File: config.mk
export PLATFORM = ihp-sg13g2
export DESIGN_NAME = display_mux_7seg
export DESIGN_NICKNAME = d
export VERILOG_FILES = /design/src/rtl/seg7_pkg.sv /design/src/rtl/seg7_decode.sv /design/src/rtl/display_mux_7seg.sv
export SDC_FILE = /design/constraint.sdc
export NUM_CORES = 1
export LEC_CHECK = 0
export BUFFER_PORTS_ARGS = -buffer_cell sg13g2_buf_4
export CAP_MARGIN = 20
export CORE_ASPECT_RATIO = 2
export CORE_MARGIN = 20
export CORE_UTILIZATION = 25
export DETAILED_ROUTE_END_ITERATION = 10
export GPL_ROUTABILITY_DRIVEN = 0
export GPL_TIMING_DRIVEN = 0
export SYNTH_ARGS = -nofsm -noshare
export SYNTH_HDL_FRONTEND = slang
export SYNTH_SLANG_ARGS = --single-unit
File: constraint.sdc
create_clock -name clk -period 1.75 [get_ports clk]
set_input_delay 0.4375 -clock clk [delete_from_list [all_inputs] [get_ports clk]]
set_output_delay 0.4375 -clock clk [all_outputs]
set_load 0.01 [all_outputs]
File: src/rtl/seg7_pkg.sv
// seg7_pkg: shared 7-segment type and constants, segments {a,b,c,d,e,f,g} with a in bit 6.
package seg7_pkg;
  typedef logic [6:0] seg_t;
  localparam seg_t SEG_BLANK = 7'b0000000;
  localparam seg_t SEG_ALL   = 7'b1111111;
  localparam seg_t SEG_DASH  = 7'b0000001;
endpackage

File: src/rtl/seg7_decode.sv
// seg7_decode: combinational BCD to active-high segment table; non-BCD codes show a dash.
module seg7_decode
  import seg7_pkg::*;
(
  input  logic [3:0] i_bcd,
  output seg_t       o_seg
);
  always_comb begin
    o_seg = SEG_DASH;
    case (i_bcd)
      4'd0: o_seg = 7'b1111110;
      4'd1: o_seg = 7'b0110000;
      4'd2: o_seg = 7'b1101101;
      4'd3: o_seg = 7'b1111001;
      4'd4: o_seg = 7'b0110011;
      4'd5: o_seg = 7'b1011011;
      4'd6: o_seg = 7'b1011111;
      4'd7: o_seg = 7'b1110000;
      4'd8: o_seg = 7'b1111111;
      4'd9: o_seg = 7'b1110011;
      default: o_seg = SEG_DASH;
    endcase
  end
endmodule

File: src/rtl/display_mux_7seg.sv
// display_mux_7seg: scanned N-digit BCD display with tear-free shadow load, lamp test and blanking.
// Define DISPLAY_MUX_LZ_BLANK_EN to blank leading zeros (digit 0 always shown).
module display_mux_7seg
  import seg7_pkg::*;
#(
  parameter int N_DIGITS = 4,
  parameter int CLK_DIV  = 50000
) (
  input  logic                  clk,
  input  logic                  rst_n,
  input  logic [4*N_DIGITS-1:0] bcd_in,
  input  logic                  load,
  input  logic                  lt,
  input  logic                  bi,
  output seg_t                  seg_out,
  output logic [N_DIGITS-1:0]   an_out,
  output logic                  frame_tick
);
  localparam int SW = N_DIGITS > 1 ? $clog2(N_DIGITS) : 1;
  localparam int PW = CLK_DIV > 1 ? $clog2(CLK_DIV) : 1;
  localparam logic [SW-1:0] SCAN_LAST = SW'(N_DIGITS - 1);
  localparam logic [PW-1:0] PRE_LAST = PW'(CLK_DIV - 1);
  localparam logic [N_DIGITS-1:0] AN_ONE = N_DIGITS'(1);
  logic [PW-1:0] r_pre;
  logic [SW-1:0] r_scan;
  logic [4*N_DIGITS-1:0] r_pending, r_active;
  logic r_pend_flag;
  logic w_adv, w_wrap, w_lz;
  logic [3:0] w_digit;
  seg_t w_dec, w_seg;
  logic [N_DIGITS-1:0] w_an;
  assign w_adv = r_pre == PRE_LAST;
  assign w_wrap = w_adv && r_scan == SCAN_LAST;
  assign w_digit = r_active[{r_scan, 2'b00} +: 4];
  seg7_decode u_dec (.i_bcd(w_digit), .o_seg(w_dec));
`ifdef DISPLAY_MUX_LZ_BLANK_EN
  logic [N_DIGITS-1:0] w_lz_mask;
  logic w_zero_run;
  // Walk down from the top digit; a digit is blanked while every digit above it is zero.
  always_comb begin
    w_zero_run = 1'b1;
    w_lz_mask = '0;
    for (int k = N_DIGITS - 1; k > 0; k--) begin
      w_zero_run = w_zero_run && r_active[4*k +: 4] == 4'd0;
      w_lz_mask[k] = w_zero_run;
    end
  end
  assign w_lz = w_lz_mask[r_scan];
`else
  assign w_lz = 1'b0;
`endif
  assign w_seg = lt ? SEG_ALL : (!bi || w_lz) ? SEG_BLANK : w_dec;
  assign w_an = (!lt && !bi) ? '0 : AN_ONE << r_scan;
  always_ff @(posedge clk or negedge rst_n) begin
    if (!rst_n) begin
      r_pre       <= '0;
      r_scan      <= '0;
      r_pending   <= '0;
      r_active    <= '0;
      r_pend_flag <= 1'b0;
      seg_out     <= SEG_BLANK;
      an_out      <= '0;
      frame_tick  <= 1'b0;
    end else begin
      r_pre <= w_adv ? '0 : r_pre + 1'b1;
      if (w_adv) r_scan <= w_wrap ? '0 : r_scan + 1'b1;
      // Old pending value moves on the wrap; a same-cycle load stays pending for the next frame.
      if (w_wrap && r_pend_flag) r_active <= r_pending;
      if (load) r_pending <= bcd_in;
      r_pend_flag <= load || (r_pend_flag && !w_wrap);
      seg_out     <= w_seg;
      an_out      <= w_an;
      frame_tick  <= w_wrap;
    end
  end
endmodule

==> results of run 1 <==
layout make-up:
| type | instances | area, um^2 |
|---|---|---|
| Timing Repair Buffer | 53 | 609.6 |
| Clock buffer | 17 | 749.3 |
| Clock inverter | 1 | 5.443 |
| Sequential cell | 63 | 3086 |
| Multi-Input combinational cell | 129 | 1738 |
| Buffer | 12 | 165.1 |
| Fill cell | 1250 | 13310 |
| Inverter | 11 | 59.88 |
sequential cells by signal, summed over array words and instances (netlist names):
name,count
r_active,16
r_pending,16
r_pre,16
seg_out,7
an_out,4
r_scan,2
frame_tick,1
r_pend_flag,1
critical path, delay by kind of cell (launching register included):
kind / cells / cell delay [ns]
AND/OR/NAND/NOR: 3 / 0.63
multiplexers: 1 / 0.18
buffers and inverters: 3 / 0.42
flip-flops: 1 / 0.22
per-stage QoR:
step | utilization (%) | total power [mW]
6_report | 32.53 | 3.936
5_1_grt | 32.53 | 4.042
4_1_cts | 32.45 | 3.969
3_5_place_dp | 28.63 | 2.094
3_3_place_gp | 27.89 | 2.085
2_1_floorplan | - | 2.025
Yosys cell counts (all sizes together):
| library cell | n |
|---|---|
| mux2 | 35 |
| nand2 | 7 |
| o21ai | 8 |
| and2 | 3 |
| xor2 | 4 |
| mux4 | 4 |
| nand3b | 1 |
| buf | 12 |
| a221oi | 1 |
| a21o | 5 |
| nand3 | 7 |
| nand2b | 8 |
| inv | 11 |
| nor3 | 4 |
| dfrbpq | 63 |
| nor4 | 2 |
| and4 | 2 |
| xnor2 | 11 |
| and3 | 2 |
| or2 | 4 |
| a21oi | 8 |
| nand4 | 3 |
| a22oi | 1 |
| nor2 | 9 |
power groups by stage:
stage | logic (mW) | registers (mW) | clock network, mW
after floorplan | 0.0332 | 1.99 | 0
after global placement | 0.0924 | 1.99 | 0
after detailed placement | 0.101 | 1.99 | 0
after CTS | 0.101 | 1.98 | 1.89
after global routing | 0.109 | 1.98 | 1.95
final | 0.0985 | 1.98 | 1.86
cells by family (layout without fill, tap and decap cells):
logic type | Yosys count | count (layout)
DFF | 63 | 63
xor gates and xnor gates | 15 | 15
and+or+nand+nor | 52 | 52
buffers and inverters | 23 | 94
muxes | 39 | 39
AOI/OAI and AO/OA | 23 | 23
cells in the final DEF, fill, tap and decap left out:
master	count
o21ai_1	8
mux4_1	4
inv_1	12
nor2_1	9
a21oi_1	8
buf_16	17
nor4_2	2
nor3_1	4
buf_1	30
and3_1	2
dfrbpq_1	63
xnor2_1	11
nand3_1	7
mux2_1	35
and2_1	3
a221oi_1	1
a21o_1	5
a22oi_1	1
buf_4	32
nand3b_1	1
or2_2	2
nand2_1	7
buf_8	3
xor2_1	4
and4_1	2
nand4_1	3
nand2b_1	8
or2_1	2
layer usage:
layer   GRT usage (%)  routed length, um  share of wire, %  up-vias
Metal3          5.389               3410                44       16
Metal4              0                 51              0.65        0
Metal5              0                  0                 0        -
Metal1              -                  -                 -      943
Metal2          9.367               4328                56      772
path summary, 6_finish.rpt:
path	start	to	slack (ns)
worst max register to register	r_pre[0]	r_active[1]	0.17
worst min register to register	r_pre[10]	r_pre[10]	0.29
worst max-delay path	r_pre[0]	r_active[1]	0.17
min in group asynchronous	rst_n	seg_out[4]	0.48
worst min-delay path	r_pre[10]	r_pre[10]	0.29
max in group asynchronous	rst_n	r_pending[10]	0.59
==> summary.txt, run 1 <==
Outcome
  • Status: finished, violations left
  • Failing checks: fanout limit

Die
  • Core ar.: between 0.015 and 0.02 mm^2
  • Row cnt: 52
  • Die Area: 0.03386 mm^2
  • Die height: 241.0 um
  • Initial Utilization: 25.61%
  • I/O pins: 33
  • Tap cells: 0
  • Die Wd: approximately 140 um

Power
  • Clock power share: between 40% and 50%
  • Combinational share of power: roughly 2.5%
  • Power Density: slightly above 600 mW/mm^2
  • Pleak: between 800 and 900 nW
  • Sequential share of power: between 50% and 60%
  • VDD IR max: roughly 0.0084 V
  • Psw: 0.5476 mW
  • Switch share: about 14%
  • Internal cell power: roughly 3.4 mW

Detailed routing
  • DR vias: between 1500 and 2000
  • DR vias/cell: 6.052
  • Starting DRT DRC Count: 46
  • Avg WL per Cell: ~27 um
  • Residual DRC: 0
  • Drt total wl: 7790 um
  • Antenna viol nets, final: 0
  • DR pass1 iterations: 4

Timing
  • Pins over their fanout limit: 1
  • Final period util: approximately nine tenths
  • Max-slew violations: 0
  • RSZ-0062 raised after global routing: no
  • Fin crit period: between 1.5 and 2 ns
  • Slew HR: around nine tenths
  • Skew final: 0.003959 ns
  • Setup slack after layout: approximately 0.17 ns
  • Max Clk Rate: 634.0 MHz
  • Setup TNS: 0 ns
  • Final Hold Violating Endpoints: 0
  • Min Hold Slack: between 0.2 and 0.3 ns
  • Setup violations, final: 0
  • Slew @ Worst Pin: between 0.2 and 0.3 ns

Worst setup path
  • Critical path fanouts, max: 8
  • Worst Path Required: roughly 1.9 ns
  • CP max stage delay: approximately 0.27 ns
  • Max stage delay cell, worst path: nor4_2
  • Startpoint type of the worst setup path: flip-flop
  • Setup CP Type: flip-flop to flip-flop
  • Critical path arrival: around 1.8 ns
  • Register-to-Register Path Depth: 7
  • Cells along the critical path: nand4_1 -> nor4_2 -> nand4_1 -> buf_4 -> buf_16 -> buf_1 -> mux2_1
  • CP Capture Type: flip-flop
  • CP most frequent cell: nand4_1

Final layout
  • Final net count: about 310
  • Final std cells w/o fill: between 200 and 300
  • Antenna Cells: 0
  • Ratio of cells with drive above 1 in the final layout: a little under 20%
  • Design area: 0.006414 mm^2
  • P&R area growth vs syn: 27.02%

Synth
  • Area fraction in compound gates after synthesis: 4.635%
  • Unique masters post-synth: 28
  • Cell area after synthesis: around 0.0050 mm^2
  • Register area share after synthesis: between 60% and 70%
  • Synth Area per Inst: about 23 um^2
  • Synth warn: 1
  • Synth Register Bits: between 60 and 70
  • Post-Syn Nets: 236
  • Area leader, netlist: dfrbpq_1
  • Largest family of logic cells by synthesized area: multiplexers
  • Simple-gate share of the synthesized area: between 9 and 10%
  • Cells after Synth: approximately 220
  • Most area-consuming cells after synthesis: dfrbpq_1, mux2_1, xnor2_1, mux4_1, a21oi_1
  • Top-area cell type share of the netlist area: between 60% and 70%
  • Mux cell area share after synthesis: 15.59%
  • XOR/XNOR share of the synthesized area: 4.312%

CTS
  • Post-CTS setup buffers: 0
  • Hold buffers post-CTS: 0
  • Root Buffer: buf_8
  • H-tree levels: 4
  • CTS tree: built
  • Num CTS Buffers: 17
  • Resize count post-CTS: 0
  • Clk slew on worst S/H paths: around 0.030 ns
  • CTS sink count: 63
  • Worst skew pair latency: 0.29 ns
  • Clock tree buffer depth: 2

Worst hold path
  • Worst hold path type: flip-flop to flip-flop
  • Hold depth: 1

Global route
  • Pin count of the biggest net entering global routing: 17
  • Initial antenna violation count: 0
  • Number of global-route vias before repair: between 1500 and 2000
  • GRT Total Usage: around 3.6%
  • Overflow after GRT: 0
  • Global-route wire length before repair: ~13000 um

Placement
  • Post-DP HPWL: slightly below 6000 um
  • IO buf count: 31
  • Placed insts: 266
  • Placed inst area: 0.005645 mm^2
  • Pre-CTS setup slack: around 0.045 ns

Run
  • Maxcap violations: 0
Power figures use the tool's default switching activity.
==> inputs of run 2 (changes only) <==
Settings changed: ABC_AREA from default to 1.
==> summary.txt, run 2 <==
Synth
  • Cells after Synth: 286 (was 215)
  • Synth Area per Inst: 17.10 um^2 (was 23.49 um^2)
  • Register area share after synthesis: 63.12% (was 61.12%)
  • Top-area cell type share of the netlist area: 63.12% (was 61.12%)
  • Post-Syn Nets: 307 (was 236)
  • Most area-consuming cells after synthesis: dfrbpq_1, o21ai_1, nand2_1, inv_1, nor2_1 (was dfrbpq_1, mux2_1, xnor2_1, mux4_1, a21oi_1)
  • XOR/XNOR share of the synthesized area: 2.078% (was 4.312%)
  • Mux cell area share after synthesis: 0% (was 15.59%)
  • Area leader, netlist: dfrbpq_1 (unchanged)
  • Synth warn: 1 (unchanged)
  • Area fraction in compound gates after synthesis: 11.13% (was 4.635%)
  • Cell area after synthesis: 0.004890 mm^2 (was 0.005049 mm^2)
  • Unique masters post-synth: 22 (was 28)
  • Post-synth top cells: dfrbpq_1, nand2_1, o21ai_1, inv_1, nor2_1 (was dfrbpq_1, mux2_1, inv_1, xnor2_1, nor2_1)
  • Simple-gate share of the synthesized area: 17.33% (was 9.881%)
  • Ys flop type: dfrbpq_1 (unchanged)
  • Most frequent cell after synthesis: dfrbpq_1 (unchanged)
  • Largest family of logic cells by synthesized area: simple AND/OR/NAND/NOR gates (was multiplexers)
  • Synth Register Bits: 63 (unchanged)

Timing
  • Skew final: 0.004211 ns (was 0.003959 ns)
  • Final period util: 94.39% (was 90.13%)
  • Setup slack after layout: 0.09817 ns (was 0.1727 ns)
  • Slew HR: 85.44% (was 88.83%)
  • Max Clk Rate: 605.4 MHz (was 634.0 MHz)
  • Slew @ Worst Pin: 0.3650 ns (was 0.2801 ns)
  • Fin crit period: 1.652 ns (was 1.577 ns)
  • Setup violations, final: 0 (unchanged)
  • Max-slew violations: 0 (unchanged)
  • Pins over their fanout limit: 1 (unchanged)
  • Final Hold Violating Endpoints: 0 (unchanged)

Final layout
  • Largest registers: r_active (16), r_pending (16), r_pre (16) (unchanged)
  • Ratio of cells with drive above 1 in the final layout: 16.25% (was 19.58%)
  • FF/Latch Area: 0.003086 mm^2 (unchanged)
  • Fillers: 1261 (was 1250)
  • Most frequent cells in the layout: dfrbpq_1, nand2_1, inv_1, o21ai_1, buf_4 (was dfrbpq_1, mux2_1, buf_4)
  • Final net count: 379 (was 308)
  • Footprint of the multi-input gates: 0.001497 mm^2 (was 0.001738 mm^2)
  • Design area: 0.006260 mm^2 (was 0.006414 mm^2)
  • Commonest non-fill, non-tap cell in the layout: dfrbpq_1 (unchanged)
  • P&R area growth vs syn: 28.01% (was 27.02%)
  • Antenna Cells: 0 (unchanged)

Global route
  • GRT Total Usage: 3.683% (was 3.572%)
  • Number of global-route vias before repair: 2048 (was 1920)
  • Global-route wire length before repair: 12970 um (was 12700 um)
  • Initial antenna violation count: 0 (unchanged)
  • Pin count of the biggest net entering global routing: 17 (unchanged)
  • Overflow after GRT: 0 (unchanged)

Detailed routing
  • DR pass1 iterations: 4 (unchanged)
  • DR vias/cell: 5.838 (was 6.052)
  • Antenna viol nets, final: 0 (unchanged)
  • Avg WL per Cell: 23.50 um (was 27.24 um)
  • Starting DRT DRC Count: 72 (was 46)
  • Residual DRC: 0 (unchanged)
  • Drt total wl: 8388 um (was 7790 um)
  • DR vias: 2084 (was 1731)

Placement
  • Post-DP HPWL: 6458 um (was 5931 um)
  • Pre-CTS setup slack: 0.01821 ns (was 0.04459 ns)
  • IO buf count: 31 (unchanged)
  • Placed inst area: 0.005456 mm^2 (was 0.005645 mm^2)

Outcome
  • Failing checks: fanout limit (unchanged)
  • Status: finished, violations left (unchanged)

Worst setup path
  • Reg-to-Reg Start: r_pre[0] (unchanged)
  • Crit Reg-Reg Endpoint: r_pre[15] (was r_active[1])
  • Critical path arrival: 1.82 ns (was 1.75 ns)
  • Setup CP Type: flip-flop to flip-flop (unchanged)
  • Startpoint type of the worst setup path: flip-flop (unchanged)
  • Delay-heaviest family, CP: simple AND/OR/NAND/NOR gates (unchanged)
  • Crit path from: r_pre[0] (unchanged)
  • Max stage delay cell, worst path: nand4_1 (was nor4_2)
  • Buf+Inv Stages, Crit Path: 1 (was 3)
  • R2R setup slack: 0.1 ns (was 0.17 ns)
  • Register-to-Register Path Depth: 10 (was 7)
  • CP Capture Type: flip-flop (unchanged)
  • Worst Path Required: 1.92 ns (about the same)
  • Cells along the critical path: nand2_2 -> nor3_2 -> nand4_1 -> nor3_2 -> nand4_1 -> buf_2 -> nor3_2 -> nand2_2 -> nand2_2 -> nor2b_2 (was nand4_1 -> nor4_2 -> nand4_1 -> buf_4 -> buf_16 -> buf_1 -> mux2_1)
  • Critical path fanouts, max: 6 (was 8)
  • CP max stage delay: 0.27 ns (about the same)

CTS
  • Clk slew on worst S/H paths: 0.03 ns (about the same)
  • Worst skew pair latency: 0.29 ns (about the same)
  • Hold buffers post-CTS: 0 (unchanged)
  • Num CTS Buffers: 17 (unchanged)
  • CTS sink count: 63 (unchanged)
  • H-tree levels: 4 (unchanged)
  • Clock tree buffer depth: 2 (unchanged)
  • CTS tree: built (unchanged)
  • Root Buffer: buf_8 (unchanged)

Die
  • I/O pins: 33 (unchanged)
  • Initial Utilization: 25.78% (was 25.61%)
  • Die Wd: 138.9 um (was 140.5 um)
  • Core ar.: 0.01897 mm^2 (was 0.01972 mm^2)
  • Tap cells: 0 (unchanged)
  • Row cnt: 51 (was 52)
  • Die Area: 0.03303 mm^2 (was 0.03386 mm^2)
  • Die height: 237.8 um (was 241.0 um)

Worst hold path
  • Worst hold endpoint: r_pre[1] (was r_pre[10])
  • HP Start: r_pre[1] (was r_pre[10])
  • Worst hold path type: flip-flop to flip-flop (unchanged)
  • Hold depth: 1 (unchanged)

Run
  • Maxcap violations: 0 (unchanged)

Power
  • VDD IR max: 0.005162 V (was 0.008447 V)
  • Pleak: 829.2 nW (was 880.2 nW)
  • Overall Power: 3.929 mW (was 3.936 mW)
  • Power Density: 627.7 mW/mm^2 (was 613.7 mW/mm^2)
## run 2: report_power, final
group | switching [mW] | internal [mW]
clock network | 0.487 | 1.37
registers | 0.00629 | 1.96
logic | 0.0584 | 0.0461
## run 2: what timing repair did
| action | in CTS | in global routing |
|---|---|---|
| setup endpoints to repair | 1 | 15 |
| pin swaps | 1 | 2 |
| setup buffers | 2 | 3 |
| gates resized for setup | 0 | 1 |
## run 2: final cells by class
type / count / share of cell area, %
Buffer: 8 / 0.9275
Multi-Input combinational cell: 169 / 23.91
Inverter: 46 / 4.029
Clock buffer: 17 / 11.97
Timing Repair Buffer: 53 / 9.768
Sequential cell: 63 / 49.30
Clock inverter: 1 / 0.08696
## run 2: through the flow
stage                     setup TNS [ns]  hold WS, ns  util (%)  std cells
after floorplan                        0       0.2580         -        286
after global placement                 0       0.2685     28.15        317
after detailed placement               0       0.2698     28.76        333
after CTS                              0       0.2771     32.83        353
after global routing             -0.1107       0.2798     33.00        357
final                                  0       0.2728     33.00        357
## run 2: layer usage
layer	routed length [um]	track usage, %	vias to the layer above	share of wire (%)
Metal1	-	-	1117	-
Metal2	4757	9.950	917	57
Metal3	3409	5.321	50	41
Metal4	220	0	0	2.6
Metal5	0	0	-	0
## run 2: cell families after synthesis
| family | after synthesis |
|---|---|
| compound gates | 59 |
| xor+xnor | 7 |
| simple gates | 103 |
| flops | 63 |
| buf+inv | 54 |
## run 2: worst max-delay path by stage
stage	depth (start not counted)	slack, ns	end
after floorplan	9	0.32	r_pre[15]
after global routing	10	-0.06	r_pre[15]
after global placement	9	0.06	r_pre[15]
after CTS	10	0.13	r_pre[15]
final	10	0.1	r_pre[15]
after detailed placement	9	0.02	r_pre[15]
==> inputs of run 3 (changes only) <==
Settings changed: CORE_ASPECT_RATIO 2 to 1.75.
==> summary.txt, run 3 (synthesis results as in run 2) <==
Outcome
  • Status: finished, violations left (unchanged)
  • Failing checks: fanout limit (unchanged)

Final layout
  • Commonest non-fill, non-tap cell in the layout: dfrbpq_1 (unchanged)
  • P&R area growth vs syn: 27.83% (was 28.01%)
  • Antenna Cells: 0 (unchanged)
  • Ratio of cells with drive above 1 in the final layout: 16.34% (was 16.25%)
  • FF/Latch Area: 0.003086 mm^2 (unchanged)
  • Util after Layout: 32.77% (was 33.00%)
  • Footprint of the multi-input gates: 0.001497 mm^2 (unchanged)
  • Largest registers: r_active (16), r_pending (16), r_pre (16) (unchanged)
  • Fillers: 1250 (was 1261)
  • Final net count: 377 (was 379)
  • Most frequent cells in the layout: dfrbpq_1, nand2_1, inv_1, o21ai_1, buf_4 (unchanged)

Die
  • Tap cells: 0 (unchanged)
  • Die Area: 0.03279 mm^2 (was 0.03303 mm^2)
  • Initial Utilization: 25.64% (was 25.78%)
  • I/O pins: 33 (unchanged)
  • Row cnt: 48 (was 51)
  • Die height: 225.0 um (was 237.8 um)
  • Die Wd: 145.7 um (was 138.9 um)
  • Core ar.: 0.01907 mm^2 (was 0.01897 mm^2)

Timing
  • Slew @ Worst Pin: 0.3528 ns (was 0.3650 ns)
  • Setup slack after layout: 0.1431 ns (was 0.09817 ns)
  • Min Hold Slack: 0.2738 ns (was 0.2728 ns)
  • RSZ-0062 raised after global routing: no
  • Slew HR: 85.93% (was 85.44%)
  • Max-slew violations: 0 (unchanged)
  • Setup violations, final: 0 (unchanged)
  • Max Clk Rate: 622.3 MHz (was 605.4 MHz)
  • Pins over their fanout limit: 1 (unchanged)
  • Final Hold Violating Endpoints: 0 (unchanged)
  • Final period util: 91.82% (was 94.39%)
  • Setup TNS: 0 ns (unchanged)
  • Fin crit period: 1.607 ns (was 1.652 ns)
  • Skew final: 0.006413 ns (was 0.004211 ns)

Global route
  • GRT Total Usage: 3.652% (was 3.683%)
  • Global-route wire length before repair: 12960 um (was 12970 um)
  • Initial antenna violation count: 0 (unchanged)
  • Overflow after GRT: 0 (unchanged)
  • Pin count of the biggest net entering global routing: 17 (unchanged)
  • Number of global-route vias before repair: 2070 (was 2048)

Power
  • Overall Power: 3.932 mW (was 3.929 mW)
  • Pleak: 841.4 nW (was 829.2 nW)
  • VDD IR max: 0.006392 V (was 0.005162 V)
  • Power Density: 629.0 mW/mm^2 (was 627.7 mW/mm^2)

CTS
  • Worst skew pair latency: 0.29 ns (about the same)
  • CTS tree: built (unchanged)
  • Hold buffers post-CTS: 0 (unchanged)
  • Clock tree buffer depth: 2 (unchanged)
  • CTS sink count: 63 (unchanged)
  • Clk slew on worst S/H paths: 0.03 ns (about the same)
  • Root Buffer: buf_8 (unchanged)
  • Num CTS Buffers: 17 (unchanged)
  • H-tree levels: 4 (unchanged)

Detailed routing
  • DRT Metal2 WL: 4669 um (was 4757 um)
  • Avg WL per Cell: 22.92 um (was 23.50 um)
  • DR vias/cell: 5.744 (was 5.838)
  • DR pass1 iterations: 4 (unchanged)
  • Starting DRT DRC Count: 80 (was 72)
  • Residual DRC: 0 (unchanged)
  • Metal3 wire length: 3343 um (was 3409 um)
  • Antenna viol nets, final: 0 (unchanged)
  • DR vias: 2039 (was 2084)
  • Metal4 routed WL: 124 um (was 220 um)
  • Drt total wl: 8137 um (was 8388 um)

Placement
  • Post-DP HPWL: 6365 um (was 6458 um)
  • IO buf count: 31 (unchanged)
  • Pre-CTS setup slack: 0.07035 ns (was 0.01821 ns)

Worst setup path
  • Critical path arrival: 1.78 ns (was 1.82 ns)
  • Setup CP Type: flip-flop to flip-flop (unchanged)
  • Worst Path Required: 1.92 ns (about the same)
  • Startpoint type of the worst setup path: flip-flop (unchanged)
  • Critical path fanouts, max: 6 (unchanged)
  • CP Capture Type: flip-flop (unchanged)

Run
  • Maxcap violations: 0 (unchanged)

Worst hold path
  • Worst hold path type: flip-flop to flip-flop (unchanged)
run 3: power by group:
part	internal, mW	switching, mW
Sequential	1.96	0.00636
Clock	1.37	0.490
Combinational	0.0464	0.0579
run 3: worst paths after layout:
path | cells past startpoint | slack [ns] | startpoint | endpoint
setup / recovery | 10 | 0.14 | r_pre[0] | r_pre[15]
min in group asynchronous | 3 | 0.60 | rst_n | r_active[8]
hold reg to reg | 1 | 0.27 | r_pre[1] | r_pre[1]
hold / removal | 1 | 0.27 | r_pre[1] | r_pre[1]
max in group asynchronous | 5 | 0.63 | rst_n | r_active[14]
setup reg to reg | 10 | 0.14 | r_pre[0] | r_pre[15]
run 3: area by class of cell:
class / count / area share [%]
buffer: 8 / 0.9289
clock buffer: 17 / 11.99
clock inverter: 1 / 0.08708
inverter: 46 / 4.035
multi-input combinational: 169 / 23.95
sequential: 63 / 49.38
timing repair buffer: 51 / 9.637
run 3: metal layers:
layer | up-vias | GRT usage (%) | part of all wire [%]
Metal5 | - | 0 | 0
Metal4 | 0 | 0.04187 | 1.5
Metal3 | 35 | 5.231 | 41
Metal2 | 890 | 9.909 | 57
Metal1 | 1114 | - | -
run 3: metrics by stage:
step	instances	instance area, um^2
finish	355	6251
floorplan	286	4890
global placement	317	5340
detailed placement	335	5470
global route	355	6251
CTS	353	6225
run 3: critical path: stages (launching register included):
cell      delay [ns]
dfrbpq_1        0.21
nand2_2         0.08
nor3_2          0.17
nand4_1         0.25
nor3_2          0.17
nand4_1         0.15
buf_4           0.11
nor3_2          0.14
nand2_2         0.08
nand2_2         0.03
nor2b_2         0.09
run 3: repair_timing:
action	CTS	global route
setup buffers	0	2
endpoints found under the setup margin	0	13
gates resized for setup	0	1
